$ cat config.mk
export PLATFORM = asap7
export DESIGN_NAME = stopwatch_ctrl_flat
export DESIGN_NICKNAME = d
export VERILOG_FILES = /design/src/rtl/stopwatch_ctrl_pkg.sv /design/src/rtl/stopwatch_ctrl_if.sv /design/src/rtl/stopwatch_ctrl_tick_gen.sv /design/src/rtl/stopwatch_ctrl.sv /design/src/flat_wrapper.sv
export SDC_FILE = /design/constraint.sdc
export NUM_CORES = 1
export LEC_CHECK = 0
export ABC_AREA = 1
export BUFFER_PORTS_ARGS = -buffer_cell BUFx4_ASAP7_75t_R
export CAP_MARGIN = 20
export CORE_MARGIN = 1
export CORE_UTILIZATION = 40
export CORNER = TC
export CTS_CLUSTER_DIAMETER = 15
export DETAILED_ROUTE_END_ITERATION = 8
export GPL_TIMING_DRIVEN = 0
export PLACE_DENSITY = 0.56
export SYNTH_ARGS = -nofsm -noshare
export SYNTH_HDL_FRONTEND = slang
export SYNTH_SLANG_ARGS = --single-unit
$ cat constraint.sdc
# times in ps, capacitances in fF
create_clock -name clk -period 640 [get_ports clk]
set_clock_uncertainty 10 [all_clocks]
set_input_delay 32 -clock clk [delete_from_list [all_inputs] [get_ports clk]]
set_output_delay 32 -clock clk [all_outputs]
set_load 3 [all_outputs]
$ cat src/rtl/stopwatch_ctrl_pkg.sv
// Shared types and limits for the stopwatch control path.
// time_inc is the min:sec:centisec cascade, kept here so other time blocks reuse it.
package stopwatch_pkg;
  typedef enum logic [1:0] {
    ST_STOP  = 2'd0,
    ST_RUN   = 2'd1,
    ST_CLEAR = 2'd2
  } sw_state_e;

  localparam int MSEC_W = 7;
  localparam int SEC_W  = 6;
  localparam int MIN_W  = 6;

  localparam logic [MSEC_W-1:0] MSEC_MAX = 7'd99;
  localparam logic [SEC_W-1:0]  SEC_MAX  = 6'd59;
  localparam logic [MIN_W-1:0]  MIN_MAX  = 6'd59;

  typedef struct packed {
    logic [MIN_W-1:0]  min;
    logic [SEC_W-1:0]  sec;
    logic [MSEC_W-1:0] msec;
  } sw_time_t;

  // 59:59.99 rolls over to 00:00.00 silently
  function automatic sw_time_t time_inc(input sw_time_t t);
    sw_time_t r;
    r = t;
    if (t.msec != MSEC_MAX) r.msec = t.msec + 1'b1;
    else begin
      r.msec = '0;
      if (t.sec != SEC_MAX) r.sec = t.sec + 1'b1;
      else begin
        r.sec = '0;
        r.min = (t.min == MIN_MAX) ? '0 : t.min + 1'b1;
      end
    end
    return r;
  endfunction
endpackage

$ cat src/rtl/stopwatch_ctrl_if.sv
// Button-event and display bundle between the debouncer/display logic and stopwatch_ctrl.
interface stopwatch_ctrl_if;
  logic                             i_btn_run_stop;
  logic                             i_btn_clear;
  logic                             i_btn_lap;
  logic [stopwatch_pkg::MSEC_W-1:0] o_msec;
  logic [stopwatch_pkg::SEC_W-1:0]  o_sec;
  logic [stopwatch_pkg::MIN_W-1:0]  o_min;
  logic                             o_running;
  logic                             o_lap_active;
  logic                             o_tick;

  modport master (
    output i_btn_run_stop, i_btn_clear, i_btn_lap,
    input  o_msec, o_sec, o_min, o_running, o_lap_active, o_tick
  );

  modport slave (
    input  i_btn_run_stop, i_btn_clear, i_btn_lap,
    output o_msec, o_sec, o_min, o_running, o_lap_active, o_tick
  );
endinterface

$ cat src/rtl/stopwatch_ctrl_tick_gen.sv
// Prescaler: counts 0..DIV-1 while enabled, pulses o_tick on the wrap cycle.
// Holds its value when disabled so a resumed run finishes the partial period.
module tick_gen #(
  parameter int DIV = 10
) (
  input  logic clk,
  input  logic reset,
  input  logic i_en,
  input  logic i_clr,
  output logic o_tick
);
  localparam int CW = (DIV > 2) ? $clog2(DIV) : 1;
  localparam logic [CW-1:0] LAST = CW'(DIV - 1);

  logic [CW-1:0] cnt;

  always_ff @(posedge clk) begin
    if (reset)      cnt <= '0;
    else if (i_clr) cnt <= '0;
    else if (i_en)  cnt <= (cnt == LAST) ? '0 : cnt + 1'b1;
  end

  assign o_tick = i_en && (cnt == LAST);
endmodule

$ cat src/rtl/stopwatch_ctrl.sv
// Stopwatch control: run/stop/clear FSM, centisecond time count and lap-freeze snapshot.
module stopwatch_ctrl import stopwatch_pkg::*; #(
  parameter int CLK_FREQ = 100_000_000,
  parameter int TICK_HZ  = 100
) (
  input  logic            clk,
  input  logic            reset,
  stopwatch_ctrl_if.slave sw
);
  localparam int DIV = CLK_FREQ / TICK_HZ;

  localparam logic [1:0] S_STOP  = ST_STOP;
  localparam logic [1:0] S_RUN   = ST_RUN;
  localparam logic [1:0] S_CLEAR = ST_CLEAR;

  logic [1:0] state;
  sw_time_t   live, live_nxt, snap;
  logic       frz, tick, in_run, in_stop, clr_acc;

  assign in_run  = (state == S_RUN);
  assign in_stop = (state == S_STOP);
  // run_stop has priority over clear when both arrive in STOP
  assign clr_acc = in_stop && sw.i_btn_clear && !sw.i_btn_run_stop;

  tick_gen #(.DIV(DIV)) u_tick (
    .clk    (clk),
    .reset  (reset),
    .i_en   (in_run),
    .i_clr  (clr_acc),
    .o_tick (tick)
  );

  assign live_nxt = tick ? time_inc(live) : live;

  always_ff @(posedge clk) begin
    if (reset) begin
      state <= S_STOP;
      live  <= '0;
      snap  <= '0;
      frz   <= 1'b0;
    end else if (state == S_CLEAR) begin
      state <= S_STOP;
    end else if (clr_acc) begin
      state <= S_CLEAR;
      live  <= '0;
      snap  <= '0;
      frz   <= 1'b0;
    end else begin
      live <= live_nxt;
      if (sw.i_btn_run_stop) state <= in_run ? S_STOP : S_RUN;
      // snapshot takes the post-tick value so the frozen display never lags
      if (sw.i_btn_lap) begin
        if (frz) frz <= 1'b0;
        else if (in_run) begin
          frz  <= 1'b1;
          snap <= live_nxt;
        end
      end
    end
  end

  assign sw.o_msec       = frz ? snap.msec : live.msec;
  assign sw.o_sec        = frz ? snap.sec  : live.sec;
  assign sw.o_min        = frz ? snap.min  : live.min;
  assign sw.o_running    = in_run;
  assign sw.o_lap_active = frz;
  assign sw.o_tick       = tick;
endmodule

$ cat src/flat_wrapper.sv
// flat-port wrapper written by rule: the top's interface ports become plain ports
module stopwatch_ctrl_flat import stopwatch_pkg::*;
#(
  parameter int CLK_FREQ = 100_000_000,
  parameter int TICK_HZ  = 100
)
  (clk, reset, sw_i_btn_run_stop, sw_i_btn_clear, sw_i_btn_lap, sw_o_msec, sw_o_sec, sw_o_min, sw_o_running, sw_o_lap_active, sw_o_tick);
  stopwatch_ctrl_if sw_i ();
  input  logic clk;
  input  logic reset;
  input wire logic [$bits(sw_i.i_btn_run_stop)-1:0] sw_i_btn_run_stop;
  input wire logic [$bits(sw_i.i_btn_clear)-1:0] sw_i_btn_clear;
  input wire logic [$bits(sw_i.i_btn_lap)-1:0] sw_i_btn_lap;
  output wire logic [$bits(sw_i.o_msec)-1:0] sw_o_msec;
  output wire logic [$bits(sw_i.o_sec)-1:0] sw_o_sec;
  output wire logic [$bits(sw_i.o_min)-1:0] sw_o_min;
  output wire logic [$bits(sw_i.o_running)-1:0] sw_o_running;
  output wire logic [$bits(sw_i.o_lap_active)-1:0] sw_o_lap_active;
  output wire logic [$bits(sw_i.o_tick)-1:0] sw_o_tick;
  assign sw_i.i_btn_run_stop = sw_i_btn_run_stop;
  assign sw_i.i_btn_clear = sw_i_btn_clear;
  assign sw_i.i_btn_lap = sw_i_btn_lap;
  assign sw_o_msec = sw_i.o_msec;
  assign sw_o_sec = sw_i.o_sec;
  assign sw_o_min = sw_i.o_min;
  assign sw_o_running = sw_i.o_running;
  assign sw_o_lap_active = sw_i.o_lap_active;
  assign sw_o_tick = sw_i.o_tick;
  stopwatch_ctrl #(.CLK_FREQ(CLK_FREQ), .TICK_HZ(TICK_HZ)) u_core (.clk(clk), .reset(reset), .sw(sw_i));
endmodule
$ cat asap7_excerpts/config.mk
# From asap7/config.mk (excerpt)
# A value set with ?= is a default, which the design's own settings replace.
export DONT_USE_CELLS          = *x1p*_ASAP7* *xp*_ASAP7*
export DONT_USE_CELLS          += SDF* ICG*
export IO_PLACER_H             ?= M4
export IO_PLACER_V             ?= M5
export PLACE_DENSITY ?= 0.60
export MIN_ROUTING_LAYER       ?= M2
export MIN_CLK_ROUTING_LAYER   ?= M4
export MAX_ROUTING_LAYER       ?= M7
$ cat asap7_excerpts/tech.lef
# From asap7/lef/asap7_tech_1x_201209.lef (excerpt)
LAYER M2
  TYPE ROUTING ;
  DIRECTION HORIZONTAL ;
  WIDTH 0.018 ;
  PITCH 0.045 0.036 ;
END M2
LAYER M3
  TYPE ROUTING ;
  DIRECTION VERTICAL ;
  PITCH 0.036 ;
  WIDTH 0.018 ;
END M3
LAYER M4
  TYPE ROUTING ;
  DIRECTION HORIZONTAL ;
  PITCH 0.048 ;
  WIDTH 0.024 ;
END M4
LAYER M5
  TYPE ROUTING ;
  DIRECTION VERTICAL ;
  PITCH 0.048 ;
  WIDTH 0.024 ;
END M5
LAYER M6
  TYPE ROUTING ;
  DIRECTION HORIZONTAL ;
  PITCH 0.064 ;
  WIDTH 0.032 ;
END M6
LAYER M7
  TYPE ROUTING ;
  DIRECTION VERTICAL ;
  PITCH 0.064 ;
  WIDTH 0.032 ;
  TYPE ROUTING ;
  DIRECTION VERTICAL ;
END M7
# From asap7/lef/asap7sc7p5t_28_R_1x_220121a.lef (excerpt)
SITE asap7sc7p5t
  CLASS CORE ;
  SIZE 0.054 BY 0.270 ;
END asap7sc7p5t
$ cat asap7_excerpts/setRC.tcl
# From asap7/setRC.tcl (excerpt)
# Resistance in kohm and capacitance in fF, per um of wire. Final timing uses extracted values instead.
set_layer_rc -layer M2 -resistance 4.62311E-02 -capacitance 1.84542E-01
set_layer_rc -layer M3 -resistance 3.63251E-02 -capacitance 1.53955E-01
set_layer_rc -layer M4 -resistance 2.03083E-02 -capacitance 1.89434E-01
set_layer_rc -layer M5 -resistance 1.93005E-02 -capacitance 1.71593E-01
set_layer_rc -layer M6 -resistance 1.18619E-02 -capacitance 1.76146E-01
set_layer_rc -layer M7 -resistance 1.25311E-02 -capacitance 1.47030E-01
set_wire_rc -signal -resistance 3.23151E-02 -capacitance 1.73323E-01
set_wire_rc -clock -resistance 5.13971E-02 -capacitance 1.44549E-01
$ cat asap7_excerpts/cells.lib
/* An excerpt, not the whole library; the values are those that the flow read. It holds, for a
   selection of cell families, the type with the most instances after synthesis. Some cells of the
   worst setup path after layout are included. Some of that path's arcs have their delay table, in
   full. Further tables are examples, with their first few index points only. All files have the
   units and conditions of the first. Other cells, attributes and tables are omitted. */
/* asap7/lib/NLDM/asap7sc7p5t_AO_RVT_TT_nldm_211120.lib.gz */
library (asap7sc7p5t_AO_RVT_TT_nldm_211120) {
  delay_model : table_lookup;
  capacitive_load_unit (1,ff);
  leakage_power_unit : "1pW";
  time_unit : "1ps";
  voltage_unit : "1V";
  nom_temperature : 25;
  nom_voltage : 0.7;
  operating_conditions (PVT_0P7V_25C) {
    process : 1;
    temperature : 25;
    voltage : 0.7;
  }
  cell (AO21x1_ASAP7_75t_R) {
    area : 0.08748;
    leakage_power () {
      value : 121.333;
    }
    pin (Y) {
      direction : output;
      function : "(A1 * A2) + (B)";
    }
    pin (A1) {
      direction : input;
      capacitance : 0.556025;
    }
    pin (A2) {
      direction : input;
      capacitance : 0.57002;
    }
    pin (B) {
      direction : input;
      capacitance : 0.570737;
    }
  }
}
/* asap7/lib/NLDM/asap7sc7p5t_INVBUF_RVT_TT_nldm_220122.lib.gz */
library (asap7sc7p5t_INVBUF_RVT_TT_nldm_211120) {
  lu_table_template (delay_template_7x7_x1) {
    variable_1 : input_net_transition;
    variable_2 : total_output_net_capacitance;
  }
  cell (INVx1_ASAP7_75t_R) {
    area : 0.04374;
    leakage_power () {
      value : 51.1588;
    }
    pin (Y) {
      direction : output;
      function : "!A";
    }
    pin (A) {
      direction : input;
      capacitance : 0.619928;
    }
  }
  cell (INVx4_ASAP7_75t_R) {
    area : 0.08748;
    pin (Y) {
      direction : output;
      function : "!A";
      timing () {
        related_pin : "A";
        timing_sense : negative_unate;
        timing_type : combinational;
        cell_fall (delay_template_7x7_x1) {
          index_1 ("5, 10, 20, 40, 80, 160, 320");
          index_2 ("2.88, 5.76, 11.52, 23.04, 46.08, 92.16, 184.32");
          values ( \
            "5.77387, 8.1719, 12.8876, 22.3056, 41.0858, 78.6737, 153.832", \
            "7.3937, 9.92727, 14.6436, 24.0479, 42.7903, 80.4096, 155.504", \
            "9.68742, 13.0611, 18.2537, 27.7135, 46.4989, 84.037, 159.265", \
            "12.6876, 17.405, 24.3913, 34.9901, 53.5655, 91.2315, 166.59", \
            "16.5167, 23.0462, 32.7445, 46.9008, 68.0923, 105.41, 180.271", \
            "21.3209, 30.2569, 43.6063, 62.9161, 92.1205, 134.655, 209.699", \
            "26.8802, 39.1896, 57.7266, 84.6504, 124.323, 182.389, 268.219" \
          );
        }
      }
    }
    pin (A) {
      direction : input;
      capacitance : 2.33645;
    }
  }
}
/* asap7/lib/NLDM/asap7sc7p5t_SEQ_RVT_TT_nldm_220123.lib */
library (asap7sc7p5t_SEQ_RVT_TT_nldm_220123) {
  power_lut_template (passive_power_template_7x1) {
    variable_1 : input_transition_time;
  }
  cell (DFFHQNx1_ASAP7_75t_R) {
    area : 0.2916;
    leakage_power () {
      value : 229.737;
    }
    pin (QN) {
      direction : output;
      function : "IQN";
    }
    pin (CLK) {
      direction : input;
      capacitance : 0.474736;
      internal_power () {
        when : "(!D * !QN)";
        fall_power (passive_power_template_7x1) {
          index_1 ("5, 10, 20");
          values ( \
            "0.573837, 0.570405, 0.564506" \
          );
        }
      }
    }
    pin (D) {
      direction : input;
      capacitance : 0.558822;
    }
    ff (IQN,IQNN) {
      clocked_on : "CLK";
      next_state : "!D";
    }
  }
}
/* asap7/lib/NLDM/asap7sc7p5t_SIMPLE_RVT_TT_nldm_211120.lib.gz */
library (asap7sc7p5t_SIMPLE_RVT_TT_nldm_211120) {
  lu_table_template (delay_template_7x7_x1) {
    variable_1 : input_net_transition;
    variable_2 : total_output_net_capacitance;
  }
  cell (NAND2x1_ASAP7_75t_R) {
    area : 0.08748;
    leakage_power () {
      value : 91.2355;
    }
    pin (Y) {
      direction : output;
      function : "(!A) + (!B)";
      timing () {
        related_pin : "B";
        timing_sense : negative_unate;
        timing_type : combinational;
        cell_rise (delay_template_7x7_x1) {
          index_1 ("5, 10, 20, 40, 80, 160, 320");
          index_2 ("0.72, 1.44, 2.88, 5.76, 11.52, 23.04, 46.08");
          values ( \
            "8.419, 11.4826, 17.3441, 28.825, 51.5979, 97.0323, 187.847", \
            "10.162, 13.1686, 19.0423, 30.5922, 53.3917, 98.8044, 189.635", \
            "13.3084, 16.7799, 22.6515, 34.1504, 57.0868, 102.469, 193.251", \
            "17.7759, 22.5123, 29.8862, 41.8162, 64.6018, 110.272, 200.694", \
            "24.1527, 30.6965, 40.686, 55.8825, 79.3889, 124.63, 215.237", \
            "33.4962, 42.2914, 56.0224, 77.1194, 108.249, 155.287, 246.146", \
            "47.5216, 58.9688, 78.0247, 106.629, 149.89, 212.137, 307.112" \
          );
        }
      }
    }
    pin (A) {
      direction : input;
      capacitance : 0.990183;
    }
    pin (B) {
      direction : input;
      capacitance : 0.990331;
    }
  }
  cell (NOR2x1_ASAP7_75t_R) {
    area : 0.08748;
    leakage_power () {
      value : 82.0628;
    }
    pin (Y) {
      direction : output;
      function : "(!A * !B)";
      timing () {
        related_pin : "A";
        timing_sense : negative_unate;
        timing_type : combinational;
        cell_fall (delay_template_7x7_x1) {
          index_1 ("5, 10, 20, 40, 80, 160, 320");
          index_2 ("0.72, 1.44, 2.88, 5.76, 11.52, 23.04, 46.08");
          values ( \
            "8.83461, 11.2902, 16.0554, 25.5098, 44.2262, 81.657, 156.35", \
            "10.4794, 12.9493, 17.715, 27.2421, 45.9406, 83.2895, 157.99", \
            "13.661, 16.4268, 21.2972, 30.6636, 49.3392, 86.7716, 161.498", \
            "18.1092, 21.9899, 28.065, 37.7846, 56.781, 93.8669, 168.34", \
            "24.4864, 29.4085, 37.7984, 50.833, 71.2877, 108.57, 182.611", \
            "33.0952, 39.8485, 51.2644, 69.1063, 96.1583, 137.733, 211.773", \
            "45.3213, 54.3711, 69.6452, 93.8672, 130.264, 186.34, 269.013" \
          );
        }
      }
    }
    pin (A) {
      direction : input;
      capacitance : 1.00136;
    }
    pin (B) {
      direction : input;
      capacitance : 1.01718;
    }
  }
}
The excerpt's cells in the synthesized netlist
instances and area
  library cell                   count  area of all instances (um^2)
  NOR2x1                         92     8.048
  DFFHQNx1                       61     17.788
  INVx1                          61     2.668
  AO21x1                         54     4.724
  NAND2x1                        54     4.724
  INVx4                          1      0.087
  types not in the excerpt (25)  183    20.791
  total                          506    58.830

Cell delays on the worst setup path of the routed design
Loads are pin plus wire capacitance. Wire resistance can move a delay away from a plain table lookup.

launch
  path kind = register to output
  clock arrival at the launching flip-flop = 61.3 ps

arcs
  library cell  timing arc  edge in and out  input wire delay (ps)  input transition (ps)  output load (fF)  arc delay (ps)  output arrival (ps)
  DFFHQNx1      CLK -> QN   rise -> rise     0.0                    19.7                   4.92              73.7            135.0
  NOR2x1        A -> Y      rise -> fall     0.6                    56.3                   4.06              36.3            171.9
  NAND2x1       B -> Y      fall -> rise     0.5                    42.6                   3.06              31.2            203.6
  NOR2x1        A -> Y      rise -> fall     0.3                    37.2                   3.15              27.9            231.8
  NAND3x2       C -> Y      fall -> rise     0.3                    31.6                   12.26             45.1            277.1
  INVx4         A -> Y      rise -> fall     3.9                    72.2                   2.56              15.0            296.0
  BUFx4         A -> Y      fall -> fall     0.2                    17.8                   3.13              30.9            327.1

at the end point
  arrival = 327.3 ps
  required time = 598.0 ps
  slack = 270.7 ps

==> metrics.md <==
| Metric | Value |
|---|---|
| Post-synth top area cell | `DFFHQNx1` |
| GPL Wtd Cong | `0.549` |
| CTS tree | `done` |
| Share of cells above drive strength 1 | `19.5%` |
| Die width | `14.1 um` |
| FP Rows | `44` |
| Core ar. | `144 sq um` |
| Largest net degree at the start of global routing | `11` |
| Antenna-violating nets left | `0` |
| Port bufs | `25` |
| Reg clk slew, reported paths | `21 ps` |
| Synth top area cells | `DFFHQNx1, NOR2x1, AO21x1` |
| DR vias | `4146` |
| Max_cap viols | `0` |
| Nets | `549` |
| Synthesized net count | `511` |
| Cell total after placement | `619` |
| Synth warn | `1` |
| Die Ht | `14.1 um` |
| Setup Buffers After CTS | `0` |
| RSZ-0062 raised after global routing | `no` |
| RR Endpoint | `u_core.live[11]$_SDFFE_PP0N_` |
| Area Growth Syn to Fin | `12.0%` |
| Die area | `200 sq um` |
| Fin. max-slew vios | `0` |
| Maximum vdd drop | `1.14 mV` |
| Detailed Place HPWL | `899 um` |
| Fin cells | `637` |
| Via density | `6.51` |
| R2r startpoint | `u_core.u_tick.cnt[16]$_SDFFE_PP0P_` |
| Reg2reg setup slack | `308 ps` |
| Synthesized cell area | `58.8 sq um` |
| Clock latency at the later pin of the worst-skew pair | `63 ps` |
| Crit path time final | `369 ps` |
| Cells after synthesis | `506` |
| Max_slew headroom | `60.1%` |
| Reg2reg path depth | `8` |
| Critical Path AT | `327 ps` |
| #FFs+latches synth | `61` |
| Synth top area share | `30.2%` |
| Initial DRC count | `63` |
| Post-Route WL | `1.19 mm` |
| CP Capture Type | `output pin` |
| Unique masters post-synth | `31` |
| Setup Viol. Count Final | `0` |
| Critical path destination | `sw_o_tick` |
| H-tree levels | `3` |
| Max Fclk | `2.71 GHz` |
| CTS buffer count | `9` |
| Most common cell after layout, fill and taps aside | `NOR2x1` |
| First-pass GRT wire length | `1.92 mm` |
| Clock sink count | `61` |
| DR DRC count | `0` |
| Vias in the first global route | `3893` |
| Root buffer selected by CTS | `BUFx4` |
| Initial Util | `40.9%` |
| TNS Setup | `0 ps` |
| Ant diodes | `0` |
| CP Class | `reg2out` |
| Most frequent cells in the layout | `NOR2x1, INVx1, DFFHQNx1, NAND2x1, AO21x1` |
| Final count of hold timing violations | `0` |
| Share of flip-flops with an asynchronous set or reset | `0%` |
| M2 WL | `575 um` |
| Critical Path Start | `u_core.u_tick.cnt[16]$_SDFFE_PP0P_` |
| M4 WL | `71 um` |
| 1st-pass router iterations | `2` |
| Period utilization | `57.7%` |
| Clock buffer depth | `2` |
| Run status | `finished, final reports clean` |
| Sequential share of the synthesized area | `30.2%` |
| Synth Area per Inst | `0.116 sq um` |
| Top-Level Pins | `27` |
| Mean routed wirelength per cell | `1.87 um` |
| Ys flop type | `DFFHQNx1` |
| Crit path launch type | `flop` |
| CP max FO | `9` |
| Total grt overflow | `0` |
| Pwr Density | `3640 mW/mm^2` |
| CP Data Required Time | `598 ps` |
| Gr usage total | `7.76%` |
| Leakage power | `59.3 nW` |
| Min-delay worst type | `in2reg` |
| M3 wire len | `520 um` |
| Slew @ Worst Pin | `128 ps` |
==> critical path, cell delays in order, from the launching register on <==
cell and delay, ps:
DFFHQNx1 74, NOR2x1 36, NAND2x1 31, NOR2x1 28, NAND3x2 45, INVx4 15, BUFx4 31
==> cells by family after synthesis <==
family,Yosys count,share of synthesized area [%]
XOR/XNOR,4,1.09
AO/OA/AOI/OAI,119,21.0
flip-flops,61,30.2
AND/OR/NAND/NOR,240,40.3
buffers and inverters,82,7.36
==> cells in the mapped netlist, types with 2 or more instances <==
cell,instances
AND2x4,2
OR3x1,8
OR2x2,4
OA211x2,2
INVx1,61
DFFHQNx1,61
XOR2x2,3
BUFx3,2
AND2x2,17
OAI21x1,19
NOR3x1,6
AOI21x1,36
NAND2x2,2
INVx2,2
OA21x2,6
NOR2x1,92
NOR2x2,5
BUFx2,13
NAND2x1,54
AO21x1,54
AND3x1,27
NAND3x1,21
==> power by group <==
part           internal (W)  leakage [nW]  switching (W)
combinational     0.0000110          43.7      0.0000188
clock             0.0000466          2.18      0.0000428
sequential         0.000118          13.4     0.00000280
==> how the worst min path moves through the flow <==
stage	startpoint	to	slack (ps)	cells after the start
floorplan	sw_i_btn_run_stop	u_core.state[0]$_SDFFE_PP0P_	42	2
global placement	u_core.snap[15]$_SDFFE_PP0P_	u_core.snap[15]$_SDFFE_PP0P_	57	2
detailed placement	u_core.snap[6]$_SDFFE_PP0P_	u_core.snap[6]$_SDFFE_PP0P_	57	2
CTS	sw_i_btn_lap	u_core.sw.o_lap_active$_SDFFE_PP0P_	7	4
global route	sw_i_btn_lap	u_core.sw.o_lap_active$_SDFFE_PP0P_	7	4
finish	sw_i_btn_lap	u_core.sw.o_lap_active$_SDFFE_PP0P_	10	4
==> metal layers <==
layer	up-vias	track usage [%]	share of wire, %
M2	2267	20.1	48
M6	0	0	0
M4	23	2.08	6.0
M5	0	2.28	2.0
M1	1703	-	-
M7	-	0	0
M3	153	13.6	44
==> per-stage QoR <==
stage	total power [W]	hold WS [ps]	util (%)	area [sq um]	worst slack (ps)
final	0.000240	10.2	45.8	65.9	271
after global placement	0.000155	56.9	44.5	63.9	308
after CTS	0.000242	7.46	45.8	65.9	269
after detailed placement	0.000155	57.1	44.5	63.9	308
after global routing	0.000248	7.23	45.8	65.9	257
after floorplan	0.000149	41.6	-	58.8	336
==> layout make-up <==
type | count | area, sq um
multi-input cells | 363 | 36.7
repair buffers | 27 | 2.70
plain buffers | 17 | 1.39
well taps | 88 | 2.57
inverters | 65 | 2.95
fillers | 803 | 77.8
flip-flops and latches | 61 | 17.8
clock inverters | 2 | 0.146
clock buffers | 14 | 1.63
==> state kept, by name (all words and copies together) (netlist names) <==
signal / cells
u_core.u_tick.cnt: 20
u_core.live: 19
u_core.sw.o_lap_active: 1
u_core.state: 2
u_core.snap: 19
==> timing repair <==
item                                   in CTS  in global routing
gates resized for setup                     0                  0
setup endpoints to repair                   0                  0
endpoints found under the hold margin       7                  0
hold buffers                                2                  0
No activity file was read; power rests on OpenSTA's default activity.
